**src/rtl/sd_spi_master_if.sv**
```systemverilog
`default_nettype none
// ============================================================================
// Module : sd_spi_master_if
// Brief  : Byte handshake and SPI pin bundle for sd_spi_master.
// Rev    : 1.0  initial release
// ============================================================================
interface sd_spi_master_if;
  logic       fast_i;
  logic       cs_en_i;
  logic [7:0] tx_data_i;
  logic       tx_valid_i;
  logic       tx_ready_o;
  logic [7:0] rx_data_o;
  logic       rx_valid_o;
  logic       busy_o;
  logic       SD_CS;
  logic       SD_CLK;
  logic       SD_MOSI;
  logic       SD_MISO;

  // master: the SPI engine itself; slave: the client issuing bytes and the card
  modport master (
    input  fast_i, cs_en_i, tx_data_i, tx_valid_i, SD_MISO,
    output tx_ready_o, rx_data_o, rx_valid_o, busy_o, SD_CS, SD_CLK, SD_MOSI
  );
  modport slave (
    output fast_i, cs_en_i, tx_data_i, tx_valid_i, SD_MISO,
    input  tx_ready_o, rx_data_o, rx_valid_o, busy_o, SD_CS, SD_CLK, SD_MOSI
  );
endinterface
`default_nettype wire

```
**src/rtl/sd_spi_master.sv**
```systemverilog
`default_nettype none
// ============================================================================
// Module : sd_spi_master
// Brief  : Byte-wide SPI mode-0 master for SD cards with slow/fast SCK divider.
//          Optional macro SD_SPI_INIT_CLOCKS_EN adds 80 slow SCK periods after reset.
// Rev    : 1.0  initial release
// ============================================================================
module sd_spi_master #(
  parameter int unsigned SLOW_DIV = 62,
  parameter int unsigned FAST_DIV = 1
) (
  input  wire logic       CLOCK_50,
  input  wire logic       RESET,
  sd_spi_master_if.master bus
);
  localparam logic [7:0] C_SLOW = 8'(SLOW_DIV);
  localparam logic [7:0] C_FAST = 8'(FAST_DIV);

`ifdef SD_SPI_INIT_CLOCKS_EN
  typedef enum logic [2:0] {IDLE = 3'd0, LOW = 3'd1, HIGH = 3'd2, DONE = 3'd3, INIT = 3'd4} state_t;
  localparam state_t C_RESET_STATE = INIT;
`else
  typedef enum logic [1:0] {IDLE = 2'd0, LOW = 2'd1, HIGH = 2'd2, DONE = 2'd3} state_t;
  localparam state_t C_RESET_STATE = IDLE;
`endif

  state_t     r_state;
  state_t     w_next;
  logic [7:0] r_cnt;
  logic [7:0] r_div;
  logic [2:0] r_bit;
  logic [7:0] r_tx;
  logic [7:0] r_rx;
  logic [7:0] r_rx_data;
  logic       r_cs;
  logic       r_init_hi;
  logic [6:0] r_init_per;
  logic       w_phase_end;

  assign w_phase_end = (r_cnt == 8'd0);

  always_ff @(posedge CLOCK_50) begin
    if (RESET) r_state <= C_RESET_STATE;
    else       r_state <= w_next;
  end

  always_comb begin
    w_next = r_state;
    unique case (r_state)
      IDLE: if (bus.tx_valid_i) w_next = LOW;
      LOW:  if (w_phase_end) w_next = HIGH;
      HIGH: if (w_phase_end) w_next = (r_bit == 3'd0) ? DONE : LOW;
      DONE: w_next = IDLE;
`ifdef SD_SPI_INIT_CLOCKS_EN
      INIT: if (w_phase_end && r_init_hi && (r_init_per == 7'd79)) w_next = IDLE;
`endif
      default: w_next = IDLE;
    endcase
  end

  // Divider counts down from DIV, so every SCK phase lasts DIV+1 cycles
  always_ff @(posedge CLOCK_50) begin
    if (RESET) begin
      r_cnt      <= C_SLOW;
      r_div      <= C_SLOW;
      r_bit      <= 3'd0;
      r_tx       <= 8'h00;
      r_rx       <= 8'h00;
      r_rx_data  <= 8'h00;
      r_cs       <= 1'b1;
      r_init_hi  <= 1'b0;
      r_init_per <= 7'd0;
    end else begin
      case (r_state)
        IDLE: begin
          r_cs <= ~bus.cs_en_i;
          if (bus.tx_valid_i) begin
            r_div <= bus.fast_i ? C_FAST : C_SLOW;
            r_cnt <= bus.fast_i ? C_FAST : C_SLOW;
            r_tx  <= bus.tx_data_i;
            r_bit <= 3'd7;
          end
        end
        LOW: begin
          if (w_phase_end) begin
            r_cnt <= r_div;
            r_rx  <= {r_rx[6:0], bus.SD_MISO};
          end else begin
            r_cnt <= r_cnt - 8'd1;
          end
        end
        HIGH: begin
          if (w_phase_end) begin
            r_cnt <= r_div;
            r_tx  <= {r_tx[6:0], 1'b0};
            r_bit <= r_bit - 3'd1;
            if (r_bit == 3'd0) r_rx_data <= r_rx;
          end else begin
            r_cnt <= r_cnt - 8'd1;
          end
        end
`ifdef SD_SPI_INIT_CLOCKS_EN
        INIT: begin
          if (w_phase_end) begin
            r_cnt     <= r_div;
            r_init_hi <= ~r_init_hi;
            if (r_init_hi) r_init_per <= r_init_per + 7'd1;
          end else begin
            r_cnt <= r_cnt - 8'd1;
          end
        end
`endif
        default: ;
      endcase
    end
  end

  // Outputs are gated by RESET so the pins go safe immediately, not one edge later
  assign bus.tx_ready_o = ~RESET & (r_state == IDLE);
  assign bus.busy_o     = ~RESET & (r_state != IDLE);
  assign bus.rx_valid_o = ~RESET & (r_state == DONE);
  assign bus.rx_data_o  = r_rx_data;
  assign bus.SD_CS      = RESET | r_cs;
`ifdef SD_SPI_INIT_CLOCKS_EN
  assign bus.SD_CLK     = ~RESET & ((r_state == HIGH) | ((r_state == INIT) & r_init_hi));
`else
  assign bus.SD_CLK     = ~RESET & (r_state == HIGH);
`endif
  assign bus.SD_MOSI    = (RESET | ((r_state != LOW) & (r_state != HIGH))) ? 1'b1 : r_tx[7];

endmodule
`default_nettype wire

```
**src/flat_wrapper.sv**
```systemverilog
// flat-port wrapper written by rule: the top's interface ports become plain ports
module sd_spi_master_flat 
#(
  parameter int unsigned SLOW_DIV = 62,
  parameter int unsigned FAST_DIV = 1
)
  (CLOCK_50, RESET, bus_fast_i, bus_cs_en_i, bus_tx_data_i, bus_tx_valid_i, bus_SD_MISO, bus_tx_ready_o, bus_rx_data_o, bus_rx_valid_o, bus_busy_o, bus_SD_CS, bus_SD_CLK, bus_SD_MOSI);
  sd_spi_master_if bus_i ();
  input  wire logic CLOCK_50;
  input  wire logic RESET;
  input wire logic [$bits(bus_i.fast_i)-1:0] bus_fast_i;
  input wire logic [$bits(bus_i.cs_en_i)-1:0] bus_cs_en_i;
  input wire logic [$bits(bus_i.tx_data_i)-1:0] bus_tx_data_i;
  input wire logic [$bits(bus_i.tx_valid_i)-1:0] bus_tx_valid_i;
  input wire logic [$bits(bus_i.SD_MISO)-1:0] bus_SD_MISO;
  output wire logic [$bits(bus_i.tx_ready_o)-1:0] bus_tx_ready_o;
  output wire logic [$bits(bus_i.rx_data_o)-1:0] bus_rx_data_o;
  output wire logic [$bits(bus_i.rx_valid_o)-1:0] bus_rx_valid_o;
  output wire logic [$bits(bus_i.busy_o)-1:0] bus_busy_o;
  output wire logic [$bits(bus_i.SD_CS)-1:0] bus_SD_CS;
  output wire logic [$bits(bus_i.SD_CLK)-1:0] bus_SD_CLK;
  output wire logic [$bits(bus_i.SD_MOSI)-1:0] bus_SD_MOSI;
  assign bus_i.fast_i = bus_fast_i;
  assign bus_i.cs_en_i = bus_cs_en_i;
  assign bus_i.tx_data_i = bus_tx_data_i;
  assign bus_i.tx_valid_i = bus_tx_valid_i;
  assign bus_i.SD_MISO = bus_SD_MISO;
  assign bus_tx_ready_o = bus_i.tx_ready_o;
  assign bus_rx_data_o = bus_i.rx_data_o;
  assign bus_rx_valid_o = bus_i.rx_valid_o;
  assign bus_busy_o = bus_i.busy_o;
  assign bus_SD_CS = bus_i.SD_CS;
  assign bus_SD_CLK = bus_i.SD_CLK;
  assign bus_SD_MOSI = bus_i.SD_MOSI;
  sd_spi_master #(.SLOW_DIV(SLOW_DIV), .FAST_DIV(FAST_DIV)) u_core (.CLOCK_50(CLOCK_50), .RESET(RESET), .bus(bus_i));
endmodule
```
**config.mk**
```make
export PLATFORM = ihp-sg13g2
export DESIGN_NAME = sd_spi_master_flat
export DESIGN_NICKNAME = d
export VERILOG_FILES = /design/src/rtl/sd_spi_master_if.sv /design/src/rtl/sd_spi_master.sv /design/src/flat_wrapper.sv
export SDC_FILE = /design/constraint.sdc
export NUM_CORES = 1
export LEC_CHECK = 0
export ABC_AREA = 1
export BUFFER_PORTS_ARGS = -buffer_cell sg13g2_buf_2
export CAP_MARGIN = 30
export CORE_MARGIN = 30
export CORE_UTILIZATION = 64
export CTS_BUF_LIST = sg13g2_buf_2 sg13g2_buf_4 sg13g2_buf_8
export CTS_CLUSTER_DIAMETER = 50
export DETAILED_ROUTE_END_ITERATION = 7
export GPL_TIMING_DRIVEN = 0
export MAX_ROUTING_LAYER = Metal4
export PLACE_DENSITY = 0.86
export SLEW_MARGIN = 20
export SYNTH_ARGS = -nofsm -noshare
export SYNTH_HDL_FRONTEND = slang
export SYNTH_SLANG_ARGS = --single-unit
```
**constraint.sdc**
```tcl
create_clock -name CLOCK_50 -period 3.1 [get_ports CLOCK_50]
set_input_delay 0.62 -clock CLOCK_50 [delete_from_list [all_inputs] [get_ports CLOCK_50]]
set_output_delay 0.62 -clock CLOCK_50 [all_outputs]
set_load 0.02 [all_outputs]
```
==> summary.txt, run 1 <==
Cells and area
  – Area Overhead vs Synth: 19.05%
  – Fill count: 263
  – Diode count: 0
  – Ratio of cells with drive above 1 in the final layout: 0.1925
  – Fin nets: 364
  – Layout Cells excl Fill: 348

Synth
  – Main combinational cell family by area after synthesis: simple AND/OR/NAND/NOR gates
  – Multiplexer share of the synthesized area: 0
  – Ranking of synthesized cells by area: dfrbpq_1, nand2_1, nor2_1, a21oi_1, inv_1
  – Synth Cell Area: 0.003905 sq mm
  – Leading area contributor after synthesis: dfrbpq_1
  – Yosys warnings: 1
  – Top-count cell post-synth: nand2_1
  – Main synth FF type: dfrbpq_1
  – Complex-gate fraction of the synthesized area: 0.1143
  – Xor-xnor portion of the synthesized cell area: 0.01859
  – Seq cells post-synth: 40
  – Sequential-to-total area share from yosys stat: 0.5019
  – Simple-gate share of the synthesized area: 0.2867
  – Top cell type's share of synthesized area: 0.5019
  – Post-synth cell types: 24
  – Post-Synthesis Cells: 261
  – Synth cell count leaders: nand2_1, dfrbpq_1, nor2_1, inv_1, a21oi_1
  – Synth Area per Inst: 14.96 sq um

Global routing
  – First-pass GRT wire length: 11.56 mm
  – Largest net degree at the start of global routing: 9
  – Gr usage total: 0.07261
  – Aggregate global routing overflow: 0
  – Metal3 Use GR: 0.06674
  – Initial antenna violation count: 0
  – GR Util Metal2: 0.1500
  – Metal4 Usage GRT: 0.002812
  – Gr busiest metal: Metal2
  – Vias in the first global route: 1875

Detailed routing
  – Final WL: 6.944 mm
  – Drt wl/cell: 19.95 um
  – Pre-antenna DRT Iters: 4
  – Routed vias: 1788
  – DRT antenna net count: 0
  – Vias per cell: 5.138
  – DR iter-0 viols: 59
  – Number of remaining DRC errors: 0

Timing
  – Relative slew slack: 0.8897
  – Worst Skew: 4.463 ps
  – Post-route clock period utilization: 0.6537
  – FMAX: 0.4935 GHz
  – Crit path time final: 2026 ps
  – Sum Neg Setup Slack: 0 ps
  – Worst-Margin Slew: 276.5 ps
  – Final hold vios: 0
  – RSZ-0062 raised after global routing: no
  – Setup violations, final: 0
  – Max-slew violations: 0
  – Max-fanout violation count: 0

Floorplanning
  – Cell row count: 20
  – Area of the core: 0.005879 sq mm
  – DIE AREA: 0.01907 sq mm
  – IO Count: 28
  – TAP cells: 0
  – Die width: 138.1 um
  – Chip height: 138.1 um
  – Initial Utilization: 0.6642

Clocking
  – CTS Buf Count: 9
  – # resized after CTS: 0
  – CTS tree: built
  – CTS H-tree lvls: 3
  – Reg clk slew, reported paths: 40 ps
  – Sink Count: 40
  – Root Buffer: buf_4
  – Hold-fix buffer count after cts: 0
  – Worst-Skew Late Latency: 220 ps
  – Post-CTS Setup Bufs: 0
  – CTS Buffer Depth: 2

Flow run
  – Max-Cap Viols: 0

Placed design
  – DP Cell Count: 339
  – HPWL Detailed: 5.604 mm
  – # port buffers: 26
  – Placer Congestion: 0.5989

Critical path
  – Setup crit end kind: primary output
  – Reg2Reg Setup Slack: 1260 ps
  – CP peak stage delay: 210 ps
  – Crit path kind: input port to primary output
  – Max FO, Critical Path: 8
  – Worst Path Arrival: 1410 ps
  – Crit path cell chain: buf_1, inv_1, buf_1, buf_1, nand3b_1, buf_2
  – Slowest CP cell: buf_1
  – Worst Setup Start Kind: input port
  – Top cell by count, worst path: buf_1
  – Required @ worst endpoint: 2480 ps

Hold path
  – Hold WC Path Type: register to register

Power
  – Pwr dens: 223.9 mW/mm^2
  – Maximum VDD drop: 3.385 mV
  – Lkg Pwr: 0.1021 uW

Outcome
  – Status: finished, final reports clean
-- flip-flops by register name, indices dropped and copies added (netlist names) --
name and count:
u_core.bus.rx_data_o 8, u_core.r_bit 3, u_core.r_cnt 8, u_core.r_cs 1
u_core.r_div 2, u_core.r_rx 8, u_core.r_state 2, u_core.r_tx 8
-- metal layers --
layer   routed length, um  share of wire
Metal4                283          0.041
Metal2               4197           0.60
Metal3               2463           0.35
Metal5                  0              0
-- placed cells by master (no fill, tap or decap), types with 2 or more instances in the layout --
master and n:
tiehi 40, buf_1 20, nor2b_1 7, xnor2_1 5
a22oi_1 2, nor2_2 4, inv_1 28, buf_2 26
nor3_1 10, nor2_1 34, nand2_1 44, nand2_2 6
inv_4 2, buf_4 11, o21ai_1 16, nand3_1 6
a21oi_2 3, nor2b_2 7, a21oi_1 26, dfrbpq_1 40
nor3_2 7
-- path summary, 6_finish.rpt --
check,start,to,cells after the start
min,u_core.r_rx[7],u_core.r_rx[7],2
max reg2reg,u_core.r_cnt[0],u_core.r_tx[4],13
min reg2reg,u_core.r_rx[7],u_core.r_rx[7],2
max,RESET,bus_SD_MOSI,6
-- worst max-delay path, delay by kind of cell --
family	cells	cell delay (ps)
buffers and inverters	5	670
AND/OR/NAND/NOR	1	130
-- power by group --
group          total, uW  switching, uW  internal (uW)
Sequential           727           10.0            717
Combinational       96.7           57.1           39.6
Clock                217            110            106
-- cell type report --
cell class | instances | area (sq um) | area share
multi-input cells | 180 | 1638 | 0.3525
repair buffers | 39 | 330.2 | 0.07104
flip-flops and latches | 40 | 1960 | 0.4215
inverters | 30 | 174.2 | 0.03747
plain buffers | 10 | 125.2 | 0.02693
tie cells | 40 | 290.3 | 0.06245
clock buffers | 9 | 130.6 | 0.02810
-- through the flow --
stage	hold slack, ps	cell area (sq um)	worst slack, ps	util	power (uW)
5_1_grt	312.9	4648	962.4	0.7907	1076
4_1_cts	300.1	4648	1074	0.7907	1042
2_1_floorplan	266.8	4188	1333	-	803.3
3_3_place_gp	277.6	4424	1191	0.7525	823.2
3_5_place_dp	288.2	4518	1095	0.7685	830.6
6_report	299.5	4648	1074	0.7907	1041
-- kinds of logic after synthesis --
kind of cell / Yosys count
compound gates: 47
xor+xnor: 5
buf+inv: 40
flops: 40
other cells: 1
simple gates: 128
(Power assumes the default switching activity.)
==> inputs of run 2 (changes only) <==
--- a/config.mk
+++ b/config.mk
@@ -5,17 +5,17 @@
 export SDC_FILE = /design/constraint.sdc
 export NUM_CORES = 1
 export LEC_CHECK = 0
-export ABC_AREA = 1
+export ABC_AREA = 0
 export BUFFER_PORTS_ARGS = -buffer_cell sg13g2_buf_2
 export CAP_MARGIN = 30
 export CORE_MARGIN = 30
-export CORE_UTILIZATION = 64
+export CORE_UTILIZATION = 59
 export CTS_BUF_LIST = sg13g2_buf_2 sg13g2_buf_4 sg13g2_buf_8
 export CTS_CLUSTER_DIAMETER = 50
 export DETAILED_ROUTE_END_ITERATION = 7
 export GPL_TIMING_DRIVEN = 0
 export MAX_ROUTING_LAYER = Metal4
-export PLACE_DENSITY = 0.86
+export PLACE_DENSITY = 0.8
 export SLEW_MARGIN = 20
 export SYNTH_ARGS = -nofsm -noshare
 export SYNTH_HDL_FRONTEND = slang
==> constraint.sdc (replaced) <==
create_clock -name CLOCK_50 -period 1.87 [get_ports CLOCK_50]
set_input_delay 0.374 -clock CLOCK_50 [delete_from_list [all_inputs] [get_ports CLOCK_50]]
set_output_delay 0.374 -clock CLOCK_50 [all_outputs]
set_load 0.02 [all_outputs]
==> run 2 against run 1 <==
  * Total power is 64% higher
  * Global-route usage is 0.40 points higher
  * Combinational power up 45%
  * Utilization decreased by 7.4 points
  * Via count up 5.9%
  * Sequential cell count stayed put
  * Critical path type unchanged
  * Critical endpoint is now bus_rx_valid_o
==> summary.txt, run 2 <==
Outcome
  – Status: finished, final reports clean

Power
  – Sw Ratio: 0.1708
  – Internal Power: 1411 uW
  – Lkg Pwr: 0.1307 uW
  – Combinational Power Share: 0.082
  – NetSw: 290.6 uW
  – Maximum VDD drop: 1.930 mV
  – Clk pwr share: 0.209
  – Seq pwr share: 0.709
  – Pwr dens: 373.0 mW/mm^2

Hold path
  – Hold WC Path Type: register to register

Cells and area
  – Ratio of cells with drive above 1 in the final layout: 0.1415
  – Diode count: 0
  – Fin nets: 334
  – Reg area: 0.001960 sq mm
  – Fill count: 323
  – Multi-input logic area: 0.001638 sq mm
  – Area Overhead vs Synth: 19.59%
  – Final Instance Area: 0.004563 sq mm
  – Leading cell types in the layout, fill and taps excluded: dfrbpq_1, tiehi, buf_2

Critical path
  – Top delay family on crit path: buffers and inverters
  – Worst Setup Start Kind: input port
  – Crit path cell chain: buf_2, buf_1, buf_1, buf_1, buf_2, nor2_1, buf_2
  – Setup crit end kind: primary output
  – Required @ worst endpoint: 1500 ps
  – Max FO, Critical Path: 8
  – Slowest CP cell: buf_1
  – Crit path kind: input port to primary output
  – Worst Path Arrival: 1330 ps
  – CP peak stage delay: 220 ps
  – Critical path buffers and inverters: 6

Placed design
  – Placer Congestion: 0.6188
  – Dpl cell area: 0.004431 sq mm
  – HPWL Detailed: 6.121 mm
  – # port buffers: 27
  – Post-Place Worst Slack: 87.39 ps

Timing
  – Worst-Margin Slew: 378.2 ps
  – Worst hold slack: 294.1 ps
  – Setup ws final: 164.5 ps
  – Crit path time final: 1706 ps
  – Max-slew violations: 0
  – Max-fanout violation count: 0
  – Sum Neg Setup Slack: 0 ps
  – Final hold vios: 0
  – Post-route clock period utilization: 0.9120
  – Worst Skew: 5.554 ps
  – Setup violations, final: 0
  – FMAX: 0.5863 GHz
  – RSZ-0062 raised after global routing: no
  – Relative slew slack: 0.8491

Synth
  – Top-count cell post-synth: dfrbpq_1
  – Sequential-to-total area share from yosys stat: 0.5136
  – Post-Synthesis Cells: 231
  – Leading area contributor after synthesis: dfrbpq_1
  – Synth Cell Area: 0.003816 sq mm
  – Main synth FF type: dfrbpq_1
  – Post-synth cell types: 31
  – Synth cell count leaders: dfrbpq_1, a21oi_1, nand2_1, o21ai_1, inv_1
  – Seq cells post-synth: 40
  – Yosys warnings: 1
  – Top cell type's share of synthesized area: 0.5136
  – Synth Area per Inst: 16.52 sq um
  – Ranking of synthesized cells by area: dfrbpq_1, a21oi_1, o21ai_1, nand2_1, mux2_1

Clocking
  – CTS tree: built
  – Worst-Skew Late Latency: 230 ps
  – Sink Count: 40
  – CTS H-tree lvls: 3
  – Root Buffer: buf_4
  – Reg clk slew, reported paths: 40 ps
  – Hold-fix buffer count after cts: 0
  – CTS Buffer Depth: 2
  – CTS Buf Count: 9

Floorplanning
  – Die width: 140.4 um
  – Chip height: 140.4 um
  – TAP cells: 0
  – Initial Utilization: 0.5997
  – Cell row count: 21
  – DIE AREA: 0.01972 sq mm
  – IO Count: 28
  – Area of the core: 0.006363 sq mm

Detailed routing
  – WL Metal3: 3.627 mm
  – DRT antenna net count: 0
  – Vias per cell: 5.953
  – Final WL: 7.781 mm
  – DR iter-0 viols: 118
  – DRT Metal2 WL: 3.777 mm
  – Drt wl/cell: 24.47 um
  – Routed vias: 1893
  – Pre-antenna DRT Iters: 4
  – Number of remaining DRC errors: 0
  – WL Metal4: 376 um

Global routing
  – Vias in the first global route: 1932
  – Metal3 Use GR: 0.08969
  – Aggregate global routing overflow: 0
  – Gr busiest metal: Metal2
  – Largest net degree at the start of global routing: 9
  – First-pass GRT wire length: 12.18 mm
  – Metal4 Usage GRT: 0.003478
  – Gr usage total: 0.07663
  – GR Util Metal2: 0.1329
  – Initial antenna violation count: 0

Flow run
  – Max-Cap Viols: 0
## run 2: changes by cell type in the layout (fill, tap and decap cells not counted), moves of 7 or more
cell	before	now
inv_1	28	18
nor2_1	34	11
nand2_1	44	22
nand3_1	6	14
nor2b_2	7	0
a221oi_1	0	8
and2_1	0	9
mux2_1	0	8
## run 2: timing repair
| item | 4_1_cts | 5_1_grt |
|---|---|---|
| setup endpoints to repair | 0 | 3 |
| setup buffers | 0 | 0 |
| gates resized for setup | 0 | 1 |
## run 2: path summary, 6_finish.rpt
| check | start | slack (ps) | depth (start not counted) | to |
|---|---|---|---|---|
| worst min register to register | u_core.bus.rx_data_o[2] | 290 | 2 | u_core.bus.rx_data_o[2] |
| worst max register to register | u_core.r_cnt[0] | 340 | 7 | u_core.r_tx[4] |
| worst max-delay path | RESET | 160 | 7 | bus_rx_valid_o |
| worst min-delay path | u_core.bus.rx_data_o[2] | 290 | 2 | u_core.bus.rx_data_o[2] |
## run 2: logic make-up (layout without fill, tap and decap cells)
group | Yosys count | count (layout) | share of synthesized area
XOR/XNOR | 1 | 1 | 0.003804
multiplexers | 8 | 8 | 0.03804
other | 1 | 40 | 0.001902
AND/OR/NAND/NOR | 91 | 91 | 0.2254
AO/OA/AOI/OAI | 60 | 60 | 0.1621
buffers and inverters | 30 | 78 | 0.05516
flip-flops | 40 | 40 | 0.5136
## run 2: metal layers
layer	vias up	share of wire
Metal5	-	0
Metal4	0	0.048
Metal3	66	0.47
Metal2	841	0.49
Metal1	986	-
## run 2: through the flow
| stage | cells | utilization | power (uW) |
|---|---|---|---|
| 2_1_floorplan | 270 | - | 1303 |
| 3_3_place_gp | 297 | 0.6826 | 1344 |
| 3_5_place_dp | 309 | 0.6963 | 1357 |
| 4_1_cts | 318 | 0.7169 | 1710 |
| 5_1_grt | 318 | 0.7171 | 1756 |
| 6_report | 318 | 0.7171 | 1702 |
## run 2: area by class of cell
cell class	count	share of cell area
Inverter	18	0.02147
Tie cell	40	0.06362
Buffer	12	0.02465
Sequential cell	40	0.4294
Multi-Input combinational cell	160	0.3590
Timing Repair Buffer	39	0.07316
Clock buffer	9	0.02863
## run 2: power by group through the flow
stage                     Clock (uW)  Combinational, uW  Sequential, uW
after floorplan                    0               90.0            1210
after detailed placement           0                138            1220
after global routing             393                156            1210
final                            356                140            1210
after CTS                        366                139            1210
after global placement             0                127            1220
## run 2: tightest hold or removal path, stage by stage, from the launching register on
cell and delay, ps:
dfrbpq_1 180, nand2_1 30, a21oi_1 50
